`src/rtl/s2mm_write_controller_pkg.sv`:
```
// s2mm_write_controller_pkg: AXI constants, FSM encoding and width helper shared by the S2MM writer
package s2mm_write_controller_pkg;

   localparam logic [1:0] BURST_INCR = 2'b01;
   localparam logic [1:0] RESP_OKAY  = 2'b00;

   typedef enum logic [1:0] {
      S_IDLE,
      S_ADDR,
      S_DATA,
      S_RESP
   } state_t;

   function automatic int clog2(input int value);
      int r;
      r = 0;
      for (int i = 0; i < 31; i++)
         if ((1 << i) < value) r = i + 1;
      return r;
   endfunction

endpackage

```
`src/rtl/s2mm_write_controller_stream_fifo.sv`:
```
// stream_fifo: synchronous FIFO; a pushed word is visible at the head on the following cycle
module stream_fifo #(
   parameter int WIDTH     = 32,
   parameter int LOG_DEPTH = 5
) (
   input  logic                 aclk,
   input  logic                 aresetn,
   input  logic                 i_push,
   input  logic [WIDTH-1:0]     i_data,
   input  logic                 i_pop,
   output logic [WIDTH-1:0]     o_data,
   output logic                 o_full,
   output logic                 o_empty,
   output logic [LOG_DEPTH:0]   o_count
);

   localparam int DEPTH = 1 << LOG_DEPTH;

   logic [WIDTH-1:0]   r_mem [DEPTH];
   logic [LOG_DEPTH:0] r_wr_ptr;
   logic [LOG_DEPTH:0] r_rd_ptr;
   logic               w_push;
   logic               w_pop;

   assign o_count = r_wr_ptr - r_rd_ptr;
   assign o_full  = o_count == (LOG_DEPTH + 1)'(DEPTH);
   assign o_empty = r_wr_ptr == r_rd_ptr;
   assign o_data  = r_mem[r_rd_ptr[LOG_DEPTH-1:0]];
   assign w_push  = i_push && !o_full;
   assign w_pop   = i_pop && !o_empty;

   // Storage needs no reset; the pointers alone define which entries are valid
   always_ff @(posedge aclk)
      if (w_push) r_mem[r_wr_ptr[LOG_DEPTH-1:0]] <= i_data;

   // Pointer update; pushes when full and pops when empty are ignored
   always_ff @(posedge aclk or negedge aresetn)
      if (!aresetn) begin
         r_wr_ptr <= '0;
         r_rd_ptr <= '0;
      end else begin
         if (w_push) r_wr_ptr <= r_wr_ptr + (LOG_DEPTH + 1)'(1);
         if (w_pop) r_rd_ptr <= r_rd_ptr + (LOG_DEPTH + 1)'(1);
      end

endmodule

```
`src/rtl/s2mm_write_controller.sv`:
```
// s2mm_write_controller: stages an AXI-Stream into a FIFO and writes it out as single-outstanding AXI4 bursts
module s2mm_write_controller
   import s2mm_write_controller_pkg::*;
#(
   parameter int MM_ADDR_WIDTH  = 32,
   parameter int DATA_WIDTH     = 32,
   parameter int BURST_LEN      = 16,
   parameter int FIFO_LOG_DEPTH = 5
) (
   input  logic                      aclk,
   input  logic                      aresetn,
   input  logic [4:0]                SM_log_length,
   input  logic [MM_ADDR_WIDTH-1:0]  SM_write_buffer,
   output logic                      SM_writing,
   input  logic [DATA_WIDTH-1:0]     s_axis_tdata,
   input  logic                      s_axis_tvalid,
   output logic                      s_axis_tready,
   output logic [MM_ADDR_WIDTH-1:0]  m_axi_awaddr,
   output logic [7:0]                m_axi_awlen,
   output logic [2:0]                m_axi_awsize,
   output logic [1:0]                m_axi_awburst,
   output logic                      m_axi_awvalid,
   input  logic                      m_axi_awready,
   output logic [DATA_WIDTH-1:0]     m_axi_wdata,
   output logic [DATA_WIDTH/8-1:0]   m_axi_wstrb,
   output logic                      m_axi_wlast,
   output logic                      m_axi_wvalid,
   input  logic                      m_axi_wready,
   input  logic [1:0]                m_axi_bresp,
   input  logic                      m_axi_bvalid,
   output logic                      m_axi_bready,
   output logic [7:0]                err_count
);

   localparam int SIZE_LOG = clog2(DATA_WIDTH / 8);

   state_t                   r_state;
   state_t                   w_next;
   logic [MM_ADDR_WIDTH-1:0] r_base;
   logic [4:0]               r_len_log;
   logic [4:0]               w_len_log;
   logic [31:0]              r_offset;
   logic [8:0]               r_beat;
   logic [8:0]               w_beats;
   logic [32:0]              w_buf_words;
   logic [32:0]              w_remaining;
   logic [32:0]              w_offset_sum;
   logic                     r_writing;
   logic [7:0]               r_err_count;
   logic [DATA_WIDTH-1:0]    w_fifo_data;
   logic [FIFO_LOG_DEPTH:0]  w_fifo_count;
   logic                     w_fifo_full;
   logic                     w_fifo_empty;
   logic                     w_buf_start;
   logic                     w_w_hs;
   logic                     w_b_hs;
   logic                     w_last_beat;

   stream_fifo #(
      .WIDTH     (DATA_WIDTH),
      .LOG_DEPTH (FIFO_LOG_DEPTH)
   ) u_fifo (
      .aclk    (aclk),
      .aresetn (aresetn),
      .i_push  (s_axis_tvalid),
      .i_data  (s_axis_tdata),
      .i_pop   (w_w_hs),
      .o_data  (w_fifo_data),
      .o_full  (w_fifo_full),
      .o_empty (w_fifo_empty),
      .o_count (w_fifo_count)
   );

   // While waiting at a buffer start the live length is used, so the threshold matches what gets latched
   assign w_buf_start  = r_state == S_IDLE && r_offset == '0;
   assign w_len_log    = w_buf_start ? SM_log_length : r_len_log;
   assign w_buf_words  = 33'd1 << w_len_log;
   assign w_remaining  = w_buf_words - {1'b0, r_offset};
   assign w_beats      = (w_remaining < 33'(BURST_LEN)) ? 9'(w_remaining) : 9'(BURST_LEN);
   assign w_offset_sum = {1'b0, r_offset} + 33'(w_beats);
   assign w_last_beat  = r_beat == w_beats - 9'd1;
   assign w_w_hs       = r_state == S_DATA && !w_fifo_empty && m_axi_wready;
   assign w_b_hs       = r_state == S_RESP && m_axi_bvalid;

   assign s_axis_tready = !w_fifo_full;
   assign m_axi_awaddr  = r_base + (MM_ADDR_WIDTH'(r_offset) << SIZE_LOG);
   assign m_axi_awlen   = 8'(w_beats - 9'd1);
   assign m_axi_awsize  = 3'(SIZE_LOG);
   assign m_axi_awburst = BURST_INCR;
   assign m_axi_wdata   = w_fifo_data;
   assign m_axi_wstrb   = '1;
   assign SM_writing    = r_writing;
   assign err_count     = r_err_count;

   // Next state and channel handshake outputs
   always_comb begin
      w_next        = r_state;
      m_axi_awvalid = 1'b0;
      m_axi_wvalid  = 1'b0;
      m_axi_wlast   = 1'b0;
      m_axi_bready  = 1'b0;
      case (r_state)
         S_IDLE: if (32'(w_fifo_count) >= 32'(w_beats)) w_next = S_ADDR;
         S_ADDR: begin
            m_axi_awvalid = 1'b1;
            if (m_axi_awready) w_next = S_DATA;
         end
         S_DATA: begin
            m_axi_wvalid = !w_fifo_empty;
            m_axi_wlast  = w_last_beat;
            if (w_w_hs && w_last_beat) w_next = S_RESP;
         end
         S_RESP: begin
            m_axi_bready = 1'b1;
            if (m_axi_bvalid) w_next = S_IDLE;
         end
         default: w_next = S_IDLE;
      endcase
   end

   // State, buffer context, beat/offset progress, write pulse and error counter
   always_ff @(posedge aclk or negedge aresetn)
      if (!aresetn) begin
         r_state     <= S_IDLE;
         r_base      <= '0;
         r_len_log   <= '0;
         r_offset    <= '0;
         r_beat      <= '0;
         r_writing   <= 1'b0;
         r_err_count <= '0;
      end else begin
         r_state   <= w_next;
         r_writing <= w_w_hs;
         if (w_buf_start) begin
            r_base    <= SM_write_buffer;
            r_len_log <= SM_log_length;
         end
         if (w_w_hs) r_beat <= w_last_beat ? '0 : r_beat + 9'd1;
         if (w_b_hs) r_offset <= (w_offset_sum == w_buf_words) ? '0 : 32'(w_offset_sum);
         if (w_b_hs && m_axi_bresp != RESP_OKAY && r_err_count != 8'hFF) r_err_count <= r_err_count + 8'd1;
      end

endmodule

```
`config.mk`:
```
export PLATFORM = asap7
export DESIGN_NAME = s2mm_write_controller
export DESIGN_NICKNAME = d
export VERILOG_FILES = /design/src/rtl/s2mm_write_controller_pkg.sv /design/src/rtl/s2mm_write_controller_stream_fifo.sv /design/src/rtl/s2mm_write_controller.sv
export SDC_FILE = /design/constraint.sdc
export NUM_CORES = 2
export LEC_CHECK = 0
export BUFFER_PORTS_ARGS = -buffer_cell BUFx2_ASAP7_75t_R
export CORE_MARGIN = 1.2
export CORE_UTILIZATION = 55
export CORNER = WC
export CTS_BUF_LIST = BUFx4_ASAP7_75t_R
export CTS_CLUSTER_DIAMETER = 5
export DETAILED_ROUTE_END_ITERATION = 8
export PLACE_DENSITY = 0.77
export SYNTH_ARGS = -nofsm -noshare
export SYNTH_HDL_FRONTEND = slang
export SYNTH_SLANG_ARGS = --single-unit
export TNS_END_PERCENT = 5
```
`constraint.sdc`:
```
# times in ps, capacitances in fF
create_clock -name aclk -period 1685 [get_ports aclk]
set_input_delay 337 -clock aclk [delete_from_list [all_inputs] [get_ports aclk]]
set_output_delay 337 -clock aclk [all_outputs]
set_load 1 [all_outputs]
```
`asap7_excerpts/config.mk`:
```
# From asap7/config.mk (excerpt)
# A value set with ?= is a default, which the design's own settings replace.
export DONT_USE_CELLS          = *x1p*_ASAP7* *xp*_ASAP7*
export DONT_USE_CELLS          += SDF* ICG*
export MIN_ROUTING_LAYER       ?= M2
export MIN_CLK_ROUTING_LAYER   ?= M4
export MAX_ROUTING_LAYER       ?= M7
```
`asap7_excerpts/tech.lef`:
```
# From asap7/lef/asap7_tech_1x_201209.lef (excerpt)
LAYER M2
  TYPE ROUTING ;
  DIRECTION HORIZONTAL ;
  WIDTH 0.018 ;
  PITCH 0.045 0.036 ;
END M2
LAYER M3
  TYPE ROUTING ;
  DIRECTION VERTICAL ;
  PITCH 0.036 ;
  WIDTH 0.018 ;
END M3
LAYER M4
  TYPE ROUTING ;
  DIRECTION HORIZONTAL ;
  PITCH 0.048 ;
  WIDTH 0.024 ;
END M4
LAYER M5
  TYPE ROUTING ;
  DIRECTION VERTICAL ;
  PITCH 0.048 ;
  WIDTH 0.024 ;
END M5
LAYER M6
  TYPE ROUTING ;
  DIRECTION HORIZONTAL ;
  PITCH 0.064 ;
  WIDTH 0.032 ;
END M6
LAYER M7
  TYPE ROUTING ;
  DIRECTION VERTICAL ;
  PITCH 0.064 ;
  WIDTH 0.032 ;
  TYPE ROUTING ;
  DIRECTION VERTICAL ;
END M7
# From asap7/lef/asap7sc7p5t_28_R_1x_220121a.lef (excerpt)
SITE asap7sc7p5t
  CLASS CORE ;
  SIZE 0.054 BY 0.270 ;
END asap7sc7p5t
```
`asap7_excerpts/setRC.tcl`:
```
# From asap7/setRC.tcl (excerpt)
# kohm/um and fF/um, for estimates until the routed wires are extracted.
set_layer_rc -layer M2 -resistance 4.62311E-02 -capacitance 1.84542E-01
set_layer_rc -layer M3 -resistance 3.63251E-02 -capacitance 1.53955E-01
set_layer_rc -layer M4 -resistance 2.03083E-02 -capacitance 1.89434E-01
set_layer_rc -layer M5 -resistance 1.93005E-02 -capacitance 1.71593E-01
set_layer_rc -layer M6 -resistance 1.18619E-02 -capacitance 1.76146E-01
set_layer_rc -layer M7 -resistance 1.25311E-02 -capacitance 1.47030E-01
set_wire_rc -signal -resistance 3.23151E-02 -capacitance 1.73323E-01
set_wire_rc -clock -resistance 5.13971E-02 -capacitance 1.44549E-01
```
`asap7_excerpts/cells.lib`:
```
/* Parts of the Liberty data used for synthesis and timing (excerpt, values as in the source).
   Cells: for some kinds of gate, the type with the most instances after synthesis. It also covers
   part of the worst setup path after layout. Delay tables are given for some arcs of that path, cut
   to the rows and columns near its slews and loads. Of an arc's conditions, only those that set its
   delay on the path are kept. Units and nominal conditions, the same in each file, are given once.
   Other cells, attributes and tables are omitted. */
/* asap7/lib/NLDM/asap7sc7p5t_AO_RVT_SS_nldm_211120.lib.gz */
library (asap7sc7p5t_AO_RVT_SS_nldm_211120) {
  delay_model : table_lookup;
  capacitive_load_unit (1,ff);
  leakage_power_unit : "1pW";
  time_unit : "1ps";
  voltage_unit : "1V";
  nom_temperature : 100;
  nom_voltage : 0.63;
  operating_conditions (PVT_0P63V_100C) {
    process : 1;
    temperature : 100;
    voltage : 0.63;
  }
  lu_table_template (delay_template_7x7_x1) {
    variable_1 : input_net_transition;
    variable_2 : total_output_net_capacitance;
  }
  cell (AO21x1_ASAP7_75t_R) {
    area : 0.08748;
    leakage_power () {
      value : 1595.57;
    }
    pin (Y) {
      direction : output;
      function : "(A1 * A2) + (B)";
      max_capacitance : 46.08;
    }
    pin (A1) {
      direction : input;
      capacitance : 0.514506;
      rise_capacitance : 0.514506;
      fall_capacitance : 0.50706;
    }
    pin (A2) {
      direction : input;
      capacitance : 0.528252;
      rise_capacitance : 0.528014;
      fall_capacitance : 0.528252;
    }
    pin (B) {
      direction : input;
      capacitance : 0.529141;
      rise_capacitance : 0.525341;
      fall_capacitance : 0.529141;
    }
  }
  cell (AO21x2_ASAP7_75t_R) {
    area : 0.10206;
    pin (Y) {
      direction : output;
      function : "(A1 * A2) + (B)";
      max_capacitance : 92.16;
      timing () {
        related_pin : "A1";
        timing_sense : positive_unate;
        timing_type : combinational;
        cell_fall (delay_template_7x7_x1) {
          index_1 ("40, 80");
          index_2 ("5.76, 11.52, 23.04");
          values ( \
            "61.3008, 76.736, 105.008", \
            "72.4629, 87.641, 116.129" \
          );
        }
      }
    }
    pin (A1) {
      direction : input;
      capacitance : 0.514953;
      rise_capacitance : 0.514953;
      fall_capacitance : 0.508024;
    }
    pin (A2) {
      direction : input;
      capacitance : 0.529686;
      rise_capacitance : 0.529686;
      fall_capacitance : 0.529582;
    }
    pin (B) {
      direction : input;
      capacitance : 0.530288;
      rise_capacitance : 0.526534;
      fall_capacitance : 0.530288;
    }
  }
}
/* asap7/lib/NLDM/asap7sc7p5t_INVBUF_RVT_SS_nldm_220122.lib.gz */
library (asap7sc7p5t_INVBUF_RVT_SS_nldm_211120) {
  lu_table_template (delay_template_7x7_x1) {
    variable_1 : input_net_transition;
    variable_2 : total_output_net_capacitance;
  }
  cell (BUFx12_ASAP7_75t_R) {
    area : 0.23328;
    pin (Y) {
      direction : output;
      function : "A";
      max_capacitance : 368.64;
      timing () {
        related_pin : "A";
        timing_sense : positive_unate;
        timing_type : combinational;
        cell_fall (delay_template_7x7_x1) {
          index_1 ("10, 20, 40");
          index_2 ("23.04, 46.08");
          values ( \
            "48.0918, 59.3902", \
            "51.642, 62.9372", \
            "59.3635, 70.4984" \
          );
        }
      }
    }
    pin (A) {
      direction : input;
      capacitance : 1.121;
      rise_capacitance : 1.121;
      fall_capacitance : 1.12057;
    }
  }
  cell (BUFx2_ASAP7_75t_R) {
    area : 0.0729;
    leakage_power () {
      value : 1885.9;
    }
    pin (Y) {
      direction : output;
      function : "A";
      max_capacitance : 92.16;
    }
    pin (A) {
      direction : input;
      capacitance : 0.5065;
      rise_capacitance : 0.5065;
      fall_capacitance : 0.506375;
    }
  }
}
/* asap7/lib/NLDM/asap7sc7p5t_SEQ_RVT_SS_nldm_220123.lib */
library (asap7sc7p5t_SEQ_RVT_SS_nldm_220123) {
  cell (DFFHQNx1_ASAP7_75t_R) {
    area : 0.2916;
    leakage_power () {
      value : 3148.24;
    }
    pin (QN) {
      direction : output;
      function : "IQN";
      max_capacitance : 46.08;
    }
    pin (CLK) {
      direction : input;
      capacitance : 0.446638;
      rise_capacitance : 0.446567;
      fall_capacitance : 0.446638;
    }
    pin (D) {
      direction : input;
      capacitance : 0.524726;
      rise_capacitance : 0.524726;
      fall_capacitance : 0.518657;
    }
    ff (IQN,IQNN) {
      clocked_on : "CLK";
      next_state : "!D";
    }
  }
}
/* asap7/lib/NLDM/asap7sc7p5t_SIMPLE_RVT_SS_nldm_211120.lib.gz */
library (asap7sc7p5t_SIMPLE_RVT_SS_nldm_211120) {
  lu_table_template (delay_template_7x7_x1) {
    variable_1 : input_net_transition;
    variable_2 : total_output_net_capacitance;
  }
  cell (AND5x1_ASAP7_75t_R) {
    area : 0.11664;
    pin (Y) {
      direction : output;
      function : "(A * B * C * D * E)";
      max_capacitance : 368.64;
      timing () {
        related_pin : "D";
        timing_sense : positive_unate;
        timing_type : combinational;
        cell_rise (delay_template_7x7_x1) {
          index_1 ("20, 40");
          index_2 ("5.76, 11.52");
          values ( \
            "94.3421, 132.114", \
            "97.9564, 135.735" \
          );
        }
      }
    }
    pin (A) {
      direction : input;
      capacitance : 0.481024;
      rise_capacitance : 0.479277;
      fall_capacitance : 0.481024;
    }
    pin (B) {
      direction : input;
      capacitance : 0.433086;
      rise_capacitance : 0.433086;
      fall_capacitance : 0.423627;
    }
    pin (C) {
      direction : input;
      capacitance : 0.431762;
      rise_capacitance : 0.431762;
      fall_capacitance : 0.420615;
    }
    pin (D) {
      direction : input;
      capacitance : 0.431474;
      rise_capacitance : 0.431474;
      fall_capacitance : 0.420947;
    }
    pin (E) {
      direction : input;
      capacitance : 0.469494;
      rise_capacitance : 0.469494;
      fall_capacitance : 0.456673;
    }
  }
  cell (NOR2x1_ASAP7_75t_R) {
    area : 0.08748;
    leakage_power () {
      value : 1352.53;
    }
    pin (Y) {
      direction : output;
      function : "(!A * !B)";
      max_capacitance : 46.08;
    }
    pin (A) {
      direction : input;
      capacitance : 0.940205;
      rise_capacitance : 0.913092;
      fall_capacitance : 0.940205;
    }
    pin (B) {
      direction : input;
      capacitance : 0.955654;
      rise_capacitance : 0.955654;
      fall_capacitance : 0.953931;
    }
  }
  cell (OR4x1_ASAP7_75t_R) {
    area : 0.10206;
    pin (Y) {
      direction : output;
      function : "(A) + (B) + (C) + (D)";
      max_capacitance : 46.08;
      timing () {
        related_pin : "A";
        timing_sense : positive_unate;
        timing_type : combinational;
        cell_fall (delay_template_7x7_x1) {
          index_1 ("40, 80");
          index_2 ("0.72, 1.44, 2.88, 5.76");
          values ( \
            "57.2389, 63.5329, 73.6193, 90.342", \
            "67.2633, 73.7112, 83.9587, 100.724" \
          );
        }
      }
    }
    pin (A) {
      direction : input;
      capacitance : 0.553988;
      rise_capacitance : 0.553988;
      fall_capacitance : 0.55117;
    }
    pin (B) {
      direction : input;
      capacitance : 0.50988;
      rise_capacitance : 0.503481;
      fall_capacitance : 0.50988;
    }
    pin (C) {
      direction : input;
      capacitance : 0.505853;
      rise_capacitance : 0.497947;
      fall_capacitance : 0.505853;
    }
    pin (D) {
      direction : input;
      capacitance : 0.524946;
      rise_capacitance : 0.515291;
      fall_capacitance : 0.524946;
    }
  }
  cell (XOR2x2_ASAP7_75t_R) {
    area : 0.16038;
    pin (Y) {
      direction : output;
      function : "(A * !B) + (!A * B)";
      max_capacitance : 92.16;
      timing () {
        related_pin : "B";
        timing_sense : negative_unate;
        timing_type : combinational;
        when : "A";
        cell_fall (delay_template_7x7_x1) {
          index_1 ("20, 40, 80");
          index_2 ("1.44, 2.88");
          values ( \
            "43.2562, 47.7853", \
            "47.7712, 52.3028", \
            "54.2349, 58.7731" \
          );
        }
      }
    }
    pin (A) {
      direction : input;
      capacitance : 0.847255;
      rise_capacitance : 0.783507;
      fall_capacitance : 0.847255;
    }
    pin (B) {
      direction : input;
      capacitance : 0.901156;
      rise_capacitance : 0.901156;
      fall_capacitance : 0.893152;
    }
  }
}
```
# Cells and area after synthesis, for the excerpt's cell types
# lib_cell count total_area_um2
set synth_cells_by_type {}
lappend synth_cells_by_type {AO21x1 1462 127.896}
lappend synth_cells_by_type {NOR2x1 1077 94.216}
lappend synth_cells_by_type {DFFHQNx1 1024 298.598}
lappend synth_cells_by_type {BUFx2 621 45.271}
lappend synth_cells_by_type {XOR2x2 44 7.057}
lappend synth_cells_by_type {AND5x1 37 4.316}
lappend synth_cells_by_type {OR4x1 28 2.858}
lappend synth_cells_by_type {AO21x2 5 0.510}
lappend synth_cells_by_type {{types not in the excerpt (49)} 2744 300.887}
lappend synth_cells_by_type {{all cells} 7042 881.609}

# Worst setup path after layout, arc by arc
# With extracted wires. A load is pins plus wire; the timer also models wire resistance, so a delay can differ from the table's value at that load.
dict set report layout_path_start {
  path_type {flip-flop to output port}
  launch_clk_at_ps 203.4
}
# lib_cell arc edge_in_out wire_delay_in_ps input_slew_ps load_fF arc_delay_ps out_arrival_ps
set layout_arcs {}
lappend layout_arcs {DFFASRHQNx1 CLK->QN rise->rise 0.0 28.5 3.28 108.3 311.8}
lappend layout_arcs {BUFx3 A->Y rise->rise 0.8 68.9 2.33 43.1 355.7}
lappend layout_arcs {AND4x2 B->Y rise->rise 0.6 19.8 4.20 66.0 422.3}
lappend layout_arcs {NAND3x1 A->Y rise->fall 0.9 47.4 3.18 33.2 456.4}
lappend layout_arcs {OR4x1 A->Y fall->fall 0.3 48.1 1.97 69.2 525.9}
lappend layout_arcs {BUFx12 A->Y fall->fall 0.2 36.4 45.42 61.4 587.5}
lappend layout_arcs {AO21x2 A1->Y fall->fall 8.0 64.9 6.39 69.3 664.8}
lappend layout_arcs {AND2x2 A->Y fall->fall 1.5 44.7 1.69 44.5 710.8}
lappend layout_arcs {XOR2x2 B->Y fall->rise 0.2 17.2 2.84 58.0 769.1}
lappend layout_arcs {BUFx3 A->Y rise->rise 0.3 31.4 2.80 34.4 803.7}
lappend layout_arcs {AND5x1 D->Y rise->rise 0.4 20.2 0.60 60.5 864.6}
lappend layout_arcs {AO221x1 A2->Y rise->rise 0.1 23.7 1.96 51.7 916.3}
lappend layout_arcs {AO221x1 B1->Y rise->rise 0.4 38.6 1.84 52.8 969.5}
lappend layout_arcs {AO221x1 B2->Y rise->rise 0.2 37.1 2.18 52.2 1021.9}
lappend layout_arcs {BUFx2 A->Y rise->rise 0.3 41.8 0.94 35.3 1057.5}
lappend layout_arcs {XNOR2x2 B->Y rise->rise 0.1 13.9 0.91 32.8 1090.4}
lappend layout_arcs {AND4x1 C->Y rise->rise 0.1 15.8 1.29 50.2 1140.6}
lappend layout_arcs {AND4x2 C->Y rise->rise 0.3 30.8 3.93 68.3 1209.2}
lappend layout_arcs {AND3x1 A->Y rise->rise 1.3 45.4 1.59 50.3 1260.8}
lappend layout_arcs {XOR2x2 B->Y rise->fall 0.1 32.5 0.59 43.4 1304.3}
lappend layout_arcs {AO221x1 C->Y fall->fall 0.1 16.2 1.98 56.0 1360.3}
lappend layout_arcs {NOR3x1 B->Y fall->rise 0.2 32.3 1.44 28.2 1388.7}
lappend layout_arcs {AND3x1 B->Y rise->rise 0.1 33.9 0.59 39.5 1428.3}
lappend layout_arcs {BUFx2 A->Y rise->rise 0.0 19.2 1.59 30.1 1458.4}
dict set report layout_path_end {
  t_arrival_ps 1458.7
  required_ps 1348.0
  path_slack_ps -110.7
}

==> out/metrics.csv <==
metric,value,unit
Slew Limit Fails,0,
Worst-Skew Late Latency,204,ps
async set-or-reset flop fraction in the synthesized netlist,0.08978,
placed insts,7242,
WS Path Type,reg -> out,
WHS Path Cells,1,
vias in the first global route,55582,
GPL Wtd Cong,0.6512,
main flop type after synthesis,DFFHQNx1,
Fin Clk Skew,21.07,ps
mean post-synth cell area,0.1252,um^2
storage element area,336.9,um^2
R2R Path End,r_offset[15]$_DFFE_PN0P_,
Max-slew headroom,0.08703,
Cell variety after synth,57,
WL M3,9.962,mm
type of the most critical hold path,reg -> reg,
Layout fillers,7988,
critical path capture point type,output port,
share of Yosys cell area claimed by the top area cell type,0.3387,
Clock Power Share,0.136,
DR vias,64127,
post-layout util,0.5760,
share of the yosys chip area belonging to registers,0.3821,
Mapped Area,881.6,um^2
CP Cell Sequence,BUFx3 -> AND4x2 -> NAND3x1 -> OR4x1 -> BUFx12 -> AO21x2 -> AND2x2 -> XOR2x2 -> BUFx3 -> AND5x1 -> AO221x1 -> AO221x1 -> AO221x1 -> BUFx2 -> XNOR2x2 -> AND4x1 -> AND4x2 -> AND3x1 -> XOR2x2 -> AO221x1 -> NOR3x1 -> AND3x1 -> BUFx2,
largest area contributor in the netlist,DFFHQNx1,
CTS Hold Bufs,0,
R2R depth,27,
Hold Path Sink,err_count[7]$_DFFE_PN0P_,
number of nets with antenna violations after routing,0,
CTS Sinks,1125,
area grow syn2layout,3.617,%
Sequential Power Share,0.402,
Final nets,7187,
final setup vio count,6,
footprint of the multi-input gates,480.9,um^2
Worst EP arrival,1459,ps
fin area,913.5,um^2
CTS Buf Count,202,
Switch Pwr,1167,uW
largest net degree at the start of global routing,100,
ranking of synthesized cells by area,"DFFHQNx1 (34%), AO21x1 (15%), NOR2x1 (11%), BUFx2 (5.1%), DFFASRHQNx1 (4.3%)",
worst vdd ir,1.971,mV
Crit path required time,1348,ps
DRC Markers,0,
final hold vios,0,
starting DRC count in detailed routing,1571,
cells after synthesis,7042,
crit-path most repeated cell,AO221x1,
num ports,172,
worst-path fanout max,51,
htree depth,4,
leak pwr,10.43,uW
die area,1801,um^2
Root Driver,BUFx4,
fmax,0.5569,GHz
Detail Placement HPWL,12.84,mm
Slew @ Worst Pin,292.2,ps
synth cell count leaders,"AO21x1 (1462), NOR2x1 (1077), DFFHQNx1 (1024)",
PortBufs,162,
total wire length,21.31,mm
family with the most delay on the worst path,simple AND/OR/NAND/NOR gates,
failing checks,setup timing,
GRT Util Overall,0.1374,
Final period util,1.066,
Core Area,1586,um^2
die height,42.44,um
worst reg-to-reg setup slack,91,ps
M4 wire length,3.237,mm
share of cells above drive strength 1,0.2925,
post-route M2 wirelength,7.482,mm
max-cap violations,0,
post-synthesis register bit count,1125,
Worst-path clk slew,28,ps
first-pass iteration count of the detailed router,7,
Antenna Cells,0,
Vias/cell,8.423,
CP Buf/Inv Count,5,
Worst path max stage delay,108,ps
Initial Util,0.5559,
Sw Share,0.3339,
RSZ-0062 raised after global routing,true,
Yosys warning count,1,
top-count cell post-synth,AO21x1,
routed wire length per instance,2.799,um
PD cells,3824,nW/um^2
Post-DP Area,877.9,um^2
Overflow after GRT,0,
Final Non-Filler Cells,7613,
Gate power share,0.462,
row count,147,
Int Power,2316,uW
Worst R2R Start,r_offset[0]$_DFFE_PN0P_,
status,"finished, violations left",
hold path start,err_count[7]$_DFFE_PN0P_,
slowest CP cell,DFFASRHQNx1,
CTS tree,done,
first-pass GRT wire length,31.47,mm
Startpoint Class,register,
Die W,42.44,um
"Min Clock Period, post-route",1796,ps
WHS,90.70,ps
"Worst Setup Slack, final",-110.7,ps
clk buf depth,3,
## power groups by stage
stage	Combinational, uW	Clock, uW	Sequential, uW
detailed placement	1600	0	1420
global route	1690	501	1420
finish	1610	476	1400
CTS	1610	476	1400
floorplan	1430	0	1400
global placement	1580	0	1420
## per-layer routing
| layer | GRT usage | up-vias | share of wire |
|---|---|---|---|
| M1 | - | 23821 | - |
| M6 | 0 | 2 | 0.00033 |
| M3 | 0.2700 | 4954 | 0.47 |
| M4 | 0.04219 | 615 | 0.15 |
| M2 | 0.3309 | 34727 | 0.35 |
| M7 | 0 | - | 0 |
| M5 | 0.02878 | 8 | 0.029 |
## sequential cells by signal (all words and copies together) (netlist names)
signal and count:
r_beat 9, u_fifo.r_wr_ptr 6, r_len_log 5, r_base 32, u_fifo.r_rd_ptr 6, r_offset 32, u_fifo.r_mem 1024, r_state 2
SM_writing 1, err_count 8
## cells by family after synthesis
| group | count (synthesis) | synth area share |
|---|---|---|
| compound gates | 2301 | 0.2605 |
| other cells | 2 | 0.00009923 |
| buf+inv | 968 | 0.07283 |
| flops | 1125 | 0.3821 |
| xor+xnor | 167 | 0.03041 |
| simple gates | 2442 | 0.2479 |
| fa+ha+maj | 37 | 0.006086 |
## timing repair
action                     4_1_cts  5_1_grt
hold endpoints to repair         0        0
setup buffers                   17        8
resized for setup               21       11
setup endpoints to repair       14       14
pin swaps                       16       15
## metrics by stage
stage / setup slack, ps / total power (uW) / setup TNS [ps]
detailed placement: 2.275 / 3020 / 0
finish: -110.7 / 3493 / -352.3
global route: -155.6 / 3611 / -918.6
global placement: 5.170 / 3003 / 0
CTS: -121.6 / 3484 / -434.5
floorplan: -49.46 / 2831 / -49.46
## worst max path at each step
stage          cells after the start                     from               end
2_1_floorplan                     25         SM_log_length[3]       m_axi_wlast
3_3_place_gp                      24         SM_log_length[1]       m_axi_wlast
3_5_place_dp                      23         SM_log_length[3]       m_axi_wlast
4_1_cts                           25  r_offset[0]$_DFFE_PN0P_  m_axi_awaddr[31]
5_1_grt                           25  r_offset[0]$_DFFE_PN0P_       m_axi_wlast
6_report                          23  r_offset[0]$_DFFE_PN0P_       m_axi_wlast
## cell type report
type	instances	share of cell area
clock inverters	67	0.004932
repair buffers	420	0.03717
inverters	297	0.01449
tie cells	110	0.005267
clock buffers	279	0.03117
flip-flops and latches	1125	0.3688
well taps	368	0.01175
multi-input cells	4947	0.5264
## cell usage in the layout (no fill, tap or decap), drive strengths merged, types with 4 or more instances in the layout
cell type and count:
DFFASRHQN 101, TIEHI 107, AO32 13, BUF 699, FA 7, NOR2 1078
AO21 1467, XOR2 44, AOI21 50, AOI221 5, AO221 23, MAJ 30
INV 364, OR5 17, OA21 251, OAI21 105, NAND3 8, AND2 415
AND4 55, OR2 116, AOI22 4, AOI211 15, NOR3 14, OAI22 10
AND5 38, OA211 292, AND3 164, OA31 8, AO211 8, XNOR2 123
AO31 23, AO22 15, OR4 28, DFFHQN 1024, NAND2 313, OR3 196
Note: power is estimated with default switching activity, not from simulation.
